==> src/rtl/snake_grid_renderer.sv <==
// Snake game cell-occupancy map: 16x16 map of 2-bit codes kept in sync with head/tail/apple moves,
// with an independent registered scan read port. Optional head blink while dead: define DEAD_FLASH_EN.
module snake_grid_renderer #(
  parameter int INIT_HEAD_X  = 4,
  parameter int INIT_HEAD_Y  = 7,
  parameter int INIT_APPLE_X = 11,
  parameter int INIT_APPLE_Y = 7,
  parameter int BLINK_BITS   = 24
) (
  input  logic       clk,
  input  logic       rst,
  input  logic       upd_valid,
  input  logic [3:0] head_x,
  input  logic [3:0] head_y,
  input  logic [3:0] tail_x,
  input  logic [3:0] tail_y,
  input  logic [3:0] apple_x,
  input  logic [3:0] apple_y,
  input  logic [1:0] game_state,
  input  logic [3:0] rd_x,
  input  logic [3:0] rd_y,
  output logic [1:0] rd_code,
  output logic       ready,
  output logic       busy,
  output logic       dead,
  output logic [7:0] score,
  output logic       overflow
);

  localparam logic [1:0] CODE_EMPTY = 2'b00;
  localparam logic [1:0] CODE_BODY  = 2'b01;
  localparam logic [1:0] CODE_HEAD  = 2'b10;
  localparam logic [1:0] CODE_APPLE = 2'b11;
  localparam logic [1:0] ST_DEAD    = 2'b10;

  localparam logic [7:0] INIT_HEAD  = {4'(INIT_HEAD_Y), 4'(INIT_HEAD_X)};
  localparam logic [7:0] INIT_BODY0 = {4'(INIT_HEAD_Y), 4'(INIT_HEAD_X - 2)};
  localparam logic [7:0] INIT_BODY1 = {4'(INIT_HEAD_Y), 4'(INIT_HEAD_X - 1)};
  localparam logic [7:0] INIT_APPLE = {4'(INIT_APPLE_Y), 4'(INIT_APPLE_X)};

  typedef enum logic [3:0] {
    CLEAR, INIT0, INIT1, INIT2, INIT3, IDLE, WR_BODY, WR_HEAD, WR_TAIL, WR_APPLE
  } state_t;

  state_t     state, state_next;
  logic [1:0] mem [0:255];
  logic [7:0] clr_addr;
  logic [7:0] prev_head, prev_tail, prev_apple;
  logic [7:0] lat_head, lat_tail, lat_apple;
  logic       pend_valid;
  logic [7:0] pend_head, pend_tail, pend_apple;
  logic [1:0] pend_state;

  logic       we;
  logic [7:0] waddr;
  logic [1:0] wdata;
  logic       lat_load, set_dead, pend_load, pend_clr, set_ovf, finish, score_inc;
  logic       tail_do, apple_do;
  logic       req_valid;
  logic [7:0] req_head, req_tail, req_apple;
  logic [1:0] req_state;
  logic [1:0] stored_code;

  // A waiting pending update takes priority over a fresh strobe in IDLE.
  assign req_valid = pend_valid | upd_valid;
  assign req_head  = pend_valid ? pend_head  : {head_y, head_x};
  assign req_tail  = pend_valid ? pend_tail  : {tail_y, tail_x};
  assign req_apple = pend_valid ? pend_apple : {apple_y, apple_x};
  assign req_state = pend_valid ? pend_state : game_state;

  assign tail_do  = (lat_tail != prev_tail) && (prev_tail != lat_head);
  assign apple_do = (lat_apple != prev_apple);

  // Next-state, write port and bookkeeping strobes.
  always_comb begin
    state_next = state;
    we         = 1'b0;
    waddr      = 8'h00;
    wdata      = CODE_EMPTY;
    lat_load   = 1'b0;
    set_dead   = 1'b0;
    pend_load  = 1'b0;
    pend_clr   = 1'b0;
    set_ovf    = 1'b0;
    finish     = 1'b0;
    score_inc  = 1'b0;
    case (state)
      CLEAR: begin
        we    = 1'b1;
        waddr = clr_addr;
        if (clr_addr == 8'hFF) state_next = INIT0;
        else                   state_next = CLEAR;
      end
      INIT0: begin we = 1'b1; waddr = INIT_BODY0; wdata = CODE_BODY;  state_next = INIT1; end
      INIT1: begin we = 1'b1; waddr = INIT_BODY1; wdata = CODE_BODY;  state_next = INIT2; end
      INIT2: begin we = 1'b1; waddr = INIT_HEAD;  wdata = CODE_HEAD;  state_next = INIT3; end
      INIT3: begin we = 1'b1; waddr = INIT_APPLE; wdata = CODE_APPLE; state_next = IDLE;  end
      IDLE: begin
        if (!dead && req_valid) begin
          if (req_state == ST_DEAD) begin
            set_dead = 1'b1;
            pend_clr = 1'b1;
          end else begin
            if (req_head != prev_head) begin
              lat_load   = 1'b1;
              state_next = WR_BODY;
            end else begin
              state_next = IDLE;
            end
            // Consuming the pending slot frees it for a strobe arriving this same cycle.
            if (pend_valid) begin
              pend_load = upd_valid;
              pend_clr  = ~upd_valid;
            end else begin
              pend_load = 1'b0;
            end
          end
        end else begin
          state_next = IDLE;
        end
      end
      WR_BODY: begin
        we = 1'b1; waddr = prev_head; wdata = CODE_BODY;
        state_next = WR_HEAD;
      end
      WR_HEAD: begin
        we = 1'b1; waddr = lat_head; wdata = CODE_HEAD;
        if (tail_do)       state_next = WR_TAIL;
        else if (apple_do) state_next = WR_APPLE;
        else begin
          state_next = IDLE;
          finish     = 1'b1;
        end
      end
      WR_TAIL: begin
        we = 1'b1; waddr = prev_tail; wdata = CODE_EMPTY;
        if (apple_do) state_next = WR_APPLE;
        else begin
          state_next = IDLE;
          finish     = 1'b1;
        end
      end
      WR_APPLE: begin
        we = 1'b1; waddr = lat_apple; wdata = CODE_APPLE;
        score_inc  = 1'b1;
        state_next = IDLE;
        finish     = 1'b1;
      end
      default: state_next = CLEAR;
    endcase
    if (state inside {WR_BODY, WR_HEAD, WR_TAIL, WR_APPLE} && upd_valid) begin
      if (pend_valid) set_ovf   = 1'b1;
      else            pend_load = 1'b1;
    end else begin
      set_ovf = 1'b0;
    end
  end

  // FSM state, clear counter and status registers.
  always_ff @(posedge clk) begin
    if (rst) begin
      state    <= CLEAR;
      clr_addr <= 8'h00;
      ready    <= 1'b0;
      busy     <= 1'b1;
      dead     <= 1'b0;
      score    <= 8'h00;
      overflow <= 1'b0;
    end else begin
      state    <= state_next;
      clr_addr <= (state == CLEAR) ? clr_addr + 8'h01 : clr_addr;
      ready    <= ready | (state == INIT3);
      busy     <= (state_next != IDLE);
      dead     <= dead | set_dead;
      overflow <= overflow | set_ovf;
      if (score_inc && score != 8'hFF) score <= score + 8'h01;
    end
  end

  // Previous/latched positions and the one-deep pending buffer.
  always_ff @(posedge clk) begin
    if (rst) begin
      prev_head  <= INIT_HEAD;
      prev_tail  <= INIT_BODY0;
      prev_apple <= INIT_APPLE;
      lat_head   <= 8'h00;
      lat_tail   <= 8'h00;
      lat_apple  <= 8'h00;
      pend_valid <= 1'b0;
      pend_head  <= 8'h00;
      pend_tail  <= 8'h00;
      pend_apple <= 8'h00;
      pend_state <= 2'b00;
    end else begin
      if (state == INIT3) begin
        prev_head  <= INIT_HEAD;
        prev_tail  <= INIT_BODY0;
        prev_apple <= INIT_APPLE;
      end else if (finish) begin
        prev_head  <= lat_head;
        prev_tail  <= lat_tail;
        prev_apple <= lat_apple;
      end
      if (lat_load) begin
        lat_head  <= req_head;
        lat_tail  <= req_tail;
        lat_apple <= req_apple;
      end
      if (pend_load) begin
        pend_valid <= 1'b1;
        pend_head  <= {head_y, head_x};
        pend_tail  <= {tail_y, tail_x};
        pend_apple <= {apple_y, apple_x};
        pend_state <= game_state;
      end else if (pend_clr) begin
        pend_valid <= 1'b0;
      end
    end
  end

  // Map storage write port.
  always_ff @(posedge clk) begin
    if (we && !rst) mem[waddr] <= wdata;
  end

  assign stored_code = mem[{rd_y, rd_x}];

`ifdef DEAD_FLASH_EN
  logic [BLINK_BITS-1:0] blink;

  // Free-running blink divider.
  always_ff @(posedge clk) begin
    if (rst) blink <= '0;
    else     blink <= blink + 1'b1;
  end

  // Registered read; head hidden during the blink-off phase while dead.
  always_ff @(posedge clk) begin
    if (rst) rd_code <= CODE_EMPTY;
    else if (dead && blink[BLINK_BITS-1] && stored_code == CODE_HEAD) rd_code <= CODE_EMPTY;
    else rd_code <= stored_code;
  end
`else
  // Registered read; read-first against a same-cycle write.
  always_ff @(posedge clk) begin
    if (rst) rd_code <= CODE_EMPTY;
    else     rd_code <= stored_code;
  end
`endif

endmodule

==> config.mk <==
export PLATFORM = asap7
export DESIGN_NAME = snake_grid_renderer
export DESIGN_NICKNAME = d
export VERILOG_FILES = /design/src/rtl/snake_grid_renderer.sv
export SDC_FILE = /design/constraint.sdc
export NUM_CORES = 1
export LEC_CHECK = 0
export BUFFER_PORTS_ARGS = -buffer_cell BUFx2_ASAP7_75t_R
export CAP_MARGIN = 15
export CORE_MARGIN = 1.5
export CORE_UTILIZATION = 44
export CORNER = BC
export CTS_BUF_LIST = BUFx8_ASAP7_75t_R
export CTS_CLUSTER_SIZE = 8
export DETAILED_ROUTE_END_ITERATION = 10
export SLEW_MARGIN = 20
export SYNTH_ARGS = -nofsm -noshare
export SYNTH_HDL_FRONTEND = slang
export SYNTH_SLANG_ARGS = --single-unit
==> constraint.sdc <==
# times in ps, capacitances in fF
create_clock -name clk -period 500 [get_ports clk]
set_input_delay 100 -clock clk [delete_from_list [all_inputs] [get_ports clk]]
set_output_delay 100 -clock clk [all_outputs]
set_load 1 [all_outputs]
==> out/qor.txt, run 1 <==
STATUS
------------------------------------------------------------------------------------------------------
Run status                                                                                   completed

LAYOUT
------------------------------------------------------------------------------------------------------
Layout Nets                                                                                       3479
Layout overhead on the synthesized area                                                          3.10%
Antenna diode count                                                                                  0
Fraction of final layout cells sized beyond drive strength 1                                     0.318
Final Util                                                                                       0.457
Leading cell type in the layout, fill and taps excluded                                       DFFHQNx1
Fillcell total                                                                                    5014
Highest-count cells in the layout ignoring fill and taps                                  DFFHQNx1, NAND2x1, AOI21x1, OA21x2, OA211x2
Design area                                                                                  473 sq um

PLACED DESIGN
------------------------------------------------------------------------------------------------------
Number of buffers added on ports                                                                    50
Final weighted congestion of routability-driven global placement                                 0.579
Placed wire-length estimate                                                                    7.10 mm
Placed cell area                                                                             457 sq um

YOSYS
------------------------------------------------------------------------------------------------------
Simple logic cell fraction of the synthesized area                                               0.265
Number of warnings printed during yosys synthesis                                                    1
Post-synthesis compound-gate area fraction                                                       0.272
Register bit count reported by yosys                                                               613
Post-synthesis xor/xnor area fraction                                                           0.0136
Primary flip-flop cell chosen by synthesis mapping                                            DFFHQNx1
Async SR Flop Fraction                                                                               0
Sequential area share after synthesis                                                            0.390
Synthesized area                                                                             459 sq um
Gate count after technology mapping                                                               3517
Adder-Cell Fraction of Synth Area                                                                    0
Yosys top cell area share                                                                        0.390
Largest cells by area after synthesis                                                     DFFHQNx1, NAND2x1, AOI21x1, OA21x2, OA211x2
Largest family of logic cells by synthesized area                                         compound AO/OA/AOI/OAI gates
Syn avg cell area                                                                          0.130 sq um
Cell taking the most area after synthesis                                                     DFFHQNx1
Synthesized Nets                                                                                  3554
Library cells used by synthesis                                                                     41

ROUTE
------------------------------------------------------------------------------------------------------
Pre-Repair DR Iteration Count                                                                        6
Top layer used by detailed routing                                                                  M5
Number of remaining DRC errors                                                                       0
Total routed wirelength                                                                        11.3 mm
Remaining number of nets flagged by the antenna check after routing                                  0
Final routed wire length divided by cell count                                                 3.01 um
M2 wire length                                                                                 4.55 mm
Via count                                                                                        31600
Routed length on M3                                                                            5.57 mm
Length of routed M4 wiring                                                                      902 um
Post-detailed-route via-to-cell ratio                                                             8.44
Violation count after the first detailed-route iteration                                           653

CTS
------------------------------------------------------------------------------------------------------
Buffers from clock root to sink, at most                                                             3
Latest clock arrival within the worst-skew pair                                                  72 ps
Library cell used as clock root buffer                                                           BUFx8
Sink count of the clock tree                                                                       613
H-tree depth                                                                                         3
Num CTS Buffers                                                                                     87
Number of instances resized during post-cts repair                                                   0
Clock tree from TritonCTS                                                                        built
Clock transition at the register clock pins on the worst setup and hold paths after CTS          10 ps
Buffer count from post-CTS setup fixing                                                              0
Cts-stage hold buffer count                                                                          0

CRITICAL PATH
------------------------------------------------------------------------------------------------------
Setup slack of the worst register-to-register path                                               92 ps
Startpoint type of the worst setup path                                                     input port
Reg2Reg Capture Point                                                                     mem[56][0]$_DFFE_PP_
Reg-to-reg critical path startpoint                                                       state[3]$_SDFF_PP0_
Maximum fanout count along the critical path                                                       103
Depth of the worst register-to-register path                                                        10
Required time of the critical path                                                              565 ps
Element type at the critical path end                                                        flip-flop
Data arrival, critical path                                                                     492 ps
Type of the worst setup path                                                                    in2reg

TIMING
------------------------------------------------------------------------------------------------------
Setup-violating endpoint count in the final report                                                   0
Setup repair after global routing missed its margin                                              false
Final critical-path share of the clock period                                                    0.855
Count of endpoints failing hold in the final timing report                                           0
Post-layout minimum cycle time                                                                  428 ps
Setup TNS Final                                                                                   0 ps
Fmax                                                                                          2.34 GHz
Layout Skew                                                                                    5.76 ps
Final number of max-transition violations                                                            0
Worst-case headroom to the max-slew limit                                                        0.169
Measured slew at the worst slew-check pin                                                       266 ps

GLOBAL ROUTING
------------------------------------------------------------------------------------------------------
Via count of the first global-routing pass                                                       28900
Global-route wire length before repair                                                         16.7 mm
Largest net degree at the start of global routing                                                  104
Global-route usage over all layers                                                               0.106
Total global routing overflow                                                                        0

HOLD PATH
------------------------------------------------------------------------------------------------------
Worst hold endpoint                                                                       mem[207][1]$_DFFE_PP_
Cells on Worst Hold Path                                                                             1
Startpoint of the lowest-slack hold path                                                  mem[207][1]$_DFFE_PP_
Classification of the worst-slack hold path                                                    reg2reg

DIE
------------------------------------------------------------------------------------------------------
Die Footprint                                                                               1250 sq um
Overall die height                                                                             35.3 um
DIE WIDTH                                                                                      35.3 um
Initial core utilization                                                                         0.443
Total core area                                                                             1040 sq um
Row count                                                                                          119
Count of boundary I/O pins                                                                          51

POWER AND IR DROP
------------------------------------------------------------------------------------------------------
Power per Cell Area                                                                       8320 nW/um^2
Max VDD drop                                                                                   2970 uV
LEAKAGE                                                                                       0.318 uW

FLOW RUN
------------------------------------------------------------------------------------------------------
Max-cap viol count                                                                                   0

==> synthesized netlist by cell type, types with 2 or more instances <==
cell and count:
XNOR2x2 36, XOR2x2 3, AO33x2 8, AO32x1 7, BUFx3 27, AO21x1 200
INVx1 138, AND4x1 44, AOI211x1 54, OR5x1 2, OR3x2 3, NOR3x1 2
OR2x2 204, OA211x2 215, AO221x1 3, OA222x2 9, BUFx2 237, AND2x2 105
OR4x1 33, OA22x2 3, AND3x1 153, OA21x2 254, NAND2x1 500, BUFx6f 7
BUFx4f 2, OR3x1 42, OAI22x1 3, DFFHQNx1 613, OA33x2 12, OR2x6 31
AND5x1 2, NOR2x1 211, AND2x4 3, AOI21x1 321, OAI21x1 24
==> power breakdown <==
group          total (uW)  switching (uW)  leakage, uW  internal (uW)
sequential           2030            71.0       0.0884           1960
clock                1480             678       0.0139            802
combinational         420             201        0.216            219
total                3930             950        0.318           2980
==> cells by family after synthesis <==
logic type | after synthesis
AO/OA/AOI/OAI | 1114
buffers and inverters | 414
AND/OR/NAND/NOR | 1337
XOR/XNOR | 39
flip-flops | 613
==> cell type report <==
type | instances | area (sq um) | area share
Inverter | 140 | 6.24 | 0.0132
Clock buffer | 88 | 15.4 | 0.0326
Timing Repair Buffer | 110 | 10.4 | 0.0220
Multi-Input combinational cell | 2490 | 253 | 0.534
Tap cell | 298 | 8.69 | 0.0184
Sequential cell | 613 | 179 | 0.378
Clock inverter | 12 | 0.846 | 0.00179
==> per-layer routing <==
metal	vias up	GRT usage
M5	0	0.0184
M4	209	0.0216
M1	11900	-
M3	1724	0.220
M6	0	0
M2	17900	0.256
M7	-	0
==> worst max-delay path by stage <==
stage / start / slack (ps) / cells past startpoint / to
after global routing: rd_x[0] / 76 / 10 / rd_code[0]$_SDFF_PP0_
after global placement: rd_x[0] / 46 / 10 / rd_code[0]$_SDFF_PP0_
after CTS: state[3]$_SDFF_PP0_ / 97 / 10 / mem[56][0]$_DFFE_PP_
final: rd_x[0] / 72 / 10 / rd_code[0]$_SDFF_PP0_
after floorplan: rd_x[0] / 174 / 12 / rd_code[0]$_SDFF_PP0_
after detailed placement: rd_x[0] / 53 / 10 / rd_code[0]$_SDFF_PP0_
==> critical path, cell delays in order <==
cell     delay [ps]
BUFx5            23
INVx3            31
BUFx24           33
OA211x2          77
AO21x1           18
OA21x2           20
OA222x2          22
OR3x1            24
OA211x2          29
AO32x1           20
==> registers in the layout, summed over array words and instances (netlist names), 2 cells and up <==
signal      cells
clr_addr        8
lat_apple       8
lat_head        8
lat_tail        8
mem           512
pend_apple      8
pend_head       8
pend_state      2
pend_tail       8
prev_apple      8
prev_head       8
prev_tail       8
rd_code         2
score           8
state           4
==> per-stage QoR <==
stage | hold WS, ps | setup WS (ps) | power (uW) | std cells
floorplan | 34.3 | 174 | 2440 | 3517
global placement | 35.0 | 45.5 | 2500 | 3650
detailed placement | 35.5 | 53.5 | 2500 | 3651
CTS | 35.8 | 96.7 | 3940 | 3751
global route | 36.6 | 75.8 | 4030 | 3751
finish | 35.7 | 72.4 | 3930 | 3751
(Power assumes the default switching activity.)
==> run 2: changes to the inputs <==
--- a/config.mk
+++ b/config.mk
@@ -7,12 +7,15 @@
 export LEC_CHECK = 0
 export BUFFER_PORTS_ARGS = -buffer_cell BUFx2_ASAP7_75t_R
 export CAP_MARGIN = 15
+export CELL_PAD_IN_SITES_DETAIL_PLACEMENT = 0
+export CELL_PAD_IN_SITES_GLOBAL_PLACEMENT = 1
 export CORE_MARGIN = 1.5
 export CORE_UTILIZATION = 44
 export CORNER = BC
 export CTS_BUF_LIST = BUFx8_ASAP7_75t_R
 export CTS_CLUSTER_SIZE = 8
 export DETAILED_ROUTE_END_ITERATION = 10
+export PLACE_DENSITY_LB_ADDON = 0.1
 export SLEW_MARGIN = 20
 export SYNTH_ARGS = -nofsm -noshare
 export SYNTH_HDL_FRONTEND = slang
==> run 2 against run 1 <==
First-iteration DRC count grew 11%. Critical path type is now reg2reg. Setup slack improved by 8.2 ps. Fmax up 2.0%. Sequential cell count is the same.
==> out/qor.txt, run 2 (synthesized netlist as in run 1, its figures left out) <==
LAYOUT
------------------------------------------------------------------------------------------------------
Final Util                                                                                       0.456   was 0.457
Fillcell total                                                                                    5173   was 5014
Layout overhead on the synthesized area                                                          3.04%   was 3.10%
Antenna diode count                                                                                  0   unchanged
Register with the most flip-flops                                                                  mem   unchanged
Largest register FFs                                                                               512   unchanged
Fraction of final layout cells sized beyond drive strength 1                                     0.318   about the same
Layout Nets                                                                                       3478   was 3479
Leading cell type in the layout, fill and taps excluded                                       DFFHQNx1   unchanged
Multi-input gate area in the final layout                                                    253 sq um   unchanged
Reg area                                                                                     179 sq um   unchanged
Highest-count cells in the layout ignoring fill and taps                                  DFFHQNx1, NAND2x1, AOI21x1, OA21x2, OA211x2   unchanged

CTS
------------------------------------------------------------------------------------------------------
Buffers from clock root to sink, at most                                                             3   unchanged
Latest clock arrival within the worst-skew pair                                                  74 ps   was 72 ps
Clock transition at the register clock pins on the worst setup and hold paths after CTS          10 ps   about the same
Cts-stage hold buffer count                                                                          0   unchanged
Clock tree from TritonCTS                                                                        built   unchanged
H-tree depth                                                                                         3   unchanged
Library cell used as clock root buffer                                                           BUFx8   unchanged
Sink count of the clock tree                                                                       613   unchanged
Num CTS Buffers                                                                                     86   was 87
Number of instances resized during post-cts repair                                                   0   unchanged
Buffer count from post-CTS setup fixing                                                              0   unchanged

ROUTE
------------------------------------------------------------------------------------------------------
Pre-Repair DR Iteration Count                                                                        4   was 6
Violation count after the first detailed-route iteration                                           728   was 653
Number of remaining DRC errors                                                                       0   unchanged
Total routed wirelength                                                                        11.6 mm   was 11.3 mm
Post-detailed-route via-to-cell ratio                                                             8.45   was 8.44
Final routed wire length divided by cell count                                                 3.09 um   was 3.01 um
Via count                                                                                        31700   was 31600
Remaining number of nets flagged by the antenna check after routing                                  0   unchanged

DIE
------------------------------------------------------------------------------------------------------
Count of boundary I/O pins                                                                          51   unchanged
Die Footprint                                                                               1250 sq um   unchanged
DIE WIDTH                                                                                      35.3 um   unchanged
Overall die height                                                                             35.3 um   unchanged
Total core area                                                                             1040 sq um   unchanged
Initial core utilization                                                                         0.443   unchanged
Row count                                                                                          119   unchanged

HOLD PATH
------------------------------------------------------------------------------------------------------
Worst hold endpoint                                                                       mem[147][1]$_DFFE_PP_   was mem[207][1]$_DFFE_PP_
Cells on Worst Hold Path                                                                             1   unchanged
Startpoint of the lowest-slack hold path                                                  mem[147][1]$_DFFE_PP_   was mem[207][1]$_DFFE_PP_
Classification of the worst-slack hold path                                                    reg2reg   unchanged

CRITICAL PATH
------------------------------------------------------------------------------------------------------
Element type at the critical path end                                                        flip-flop   unchanged
Depth of the worst register-to-register path                                                        10   unchanged
Setup slack of the worst register-to-register path                                               81 ps   was 92 ps
Type of the worst setup path                                                                   reg2reg   was in2reg
Data arrival, critical path                                                                     479 ps   was 492 ps
Reg-to-reg critical path startpoint                                                       state[1]$_SDFF_PP0_   was state[3]$_SDFF_PP0_
Reg2Reg Capture Point                                                                     mem[64][0]$_DFFE_PP_   was mem[56][0]$_DFFE_PP_
Maximum fanout count along the critical path                                                        36   was 103
Startpoint type of the worst setup path                                                      flip-flop   was input port
Required time of the critical path                                                              560 ps   was 565 ps

TIMING
------------------------------------------------------------------------------------------------------
Count of endpoints failing hold in the final timing report                                           0   unchanged
Final critical-path share of the clock period                                                    0.839   was 0.855
Layout Skew                                                                                    6.89 ps   was 5.76 ps
Setup repair after global routing missed its margin                                              false   unchanged
Setup-violating endpoint count in the final report                                                   0   unchanged
Worst-case headroom to the max-slew limit                                                       0.0762   was 0.169
Fmax                                                                                          2.38 GHz   was 2.34 GHz
Post-layout minimum cycle time                                                                  419 ps   was 428 ps
Setup TNS Final                                                                                   0 ps   unchanged
Final number of max-transition violations                                                            0   unchanged
Measured slew at the worst slew-check pin                                                       296 ps   was 266 ps

GLOBAL ROUTING
------------------------------------------------------------------------------------------------------
Global-route wire length before repair                                                         17.0 mm   was 16.7 mm
Total global routing overflow                                                                        0   unchanged
Largest net degree at the start of global routing                                                   80   was 104
Global-route usage over all layers                                                               0.110   was 0.106
Via count of the first global-routing pass                                                       28800   was 28900

FLOW RUN
------------------------------------------------------------------------------------------------------
Max-cap viol count                                                                                   0   unchanged

STATUS
------------------------------------------------------------------------------------------------------
Run status                                                                                   completed   unchanged

POWER AND IR DROP
------------------------------------------------------------------------------------------------------
Power per Cell Area                                                                       8340 nW/um^2   was 8320 nW/um^2
Max VDD drop                                                                                   3450 uV   was 2970 uV
LEAKAGE                                                                                       0.317 uW   was 0.318 uW

PLACED DESIGN
------------------------------------------------------------------------------------------------------
Final weighted congestion of routability-driven global placement                                 0.570   was 0.579
Placed wire-length estimate                                                                    7.40 mm   was 7.10 mm
Number of buffers added on ports                                                                    50   unchanged

-- run 2: layout make-up --
type,instances,share of cell area
Sequential cell,613,0.378
Clock inverter,5,0.000679
Tap cell,298,0.0184
Multi-Input combinational cell,2490,0.534
Timing Repair Buffer,110,0.0214
Clock buffer,91,0.0337
Inverter,140,0.0132
-- run 2: stage by stage --
stage	cell area [sq um]	hold slack [ps]	instances	setup slack (ps)	power (uW)
2_1_floorplan	459	34.3	3517	174	2440
3_3_place_gp	456	35.2	3651	88.3	2500
3_5_place_dp	456	35.5	3651	87.5	2500
4_1_cts	473	35.9	3747	90.6	3960
5_1_grt	473	36.6	3747	73.8	4040
6_report	473	35.6	3747	80.6	3940
-- run 2: power by group --
group,internal (uW),total (uW),switching (uW)
Clock,821,1480,663
Combinational,218,420,202
Sequential,1960,2030,71.5
-- run 2: critical path, stage by stage (launching register included) --
cell and delay, ps:
DFFHQNx1 72, NAND2x2 40, OR3x1 38, BUFx3 30, OA22x2 23, AND2x2 19
AND2x4 29, AND4x1 62, BUFx6f 34, AO21x1 19, OA21x2 16
-- run 2: how the worst max path moves through the flow --
stage | from | to | slack [ps]
after floorplan | rd_x[0] | rd_code[0]$_SDFF_PP0_ | 174
after global placement | rd_x[0] | rd_code[1]$_SDFF_PP0_ | 88
after detailed placement | rd_x[0] | rd_code[1]$_SDFF_PP0_ | 87
after CTS | state[1]$_SDFF_PP0_ | mem[64][0]$_DFFE_PP_ | 91
after global routing | state[1]$_SDFF_PP0_ | mem[64][0]$_DFFE_PP_ | 74
final | state[1]$_SDFF_PP0_ | mem[64][0]$_DFFE_PP_ | 81
-- run 2: per-layer routing --
| metal | routed length (um) | GRT usage |
|---|---|---|
| M2 | 4770 | 0.261 |
| M3 | 5700 | 0.227 |
| M4 | 828 | 0.0225 |
| M5 | 282 | 0.0220 |
| M6 | 0 | 0.0000493 |
| M7 | 6 | 0.000582 |
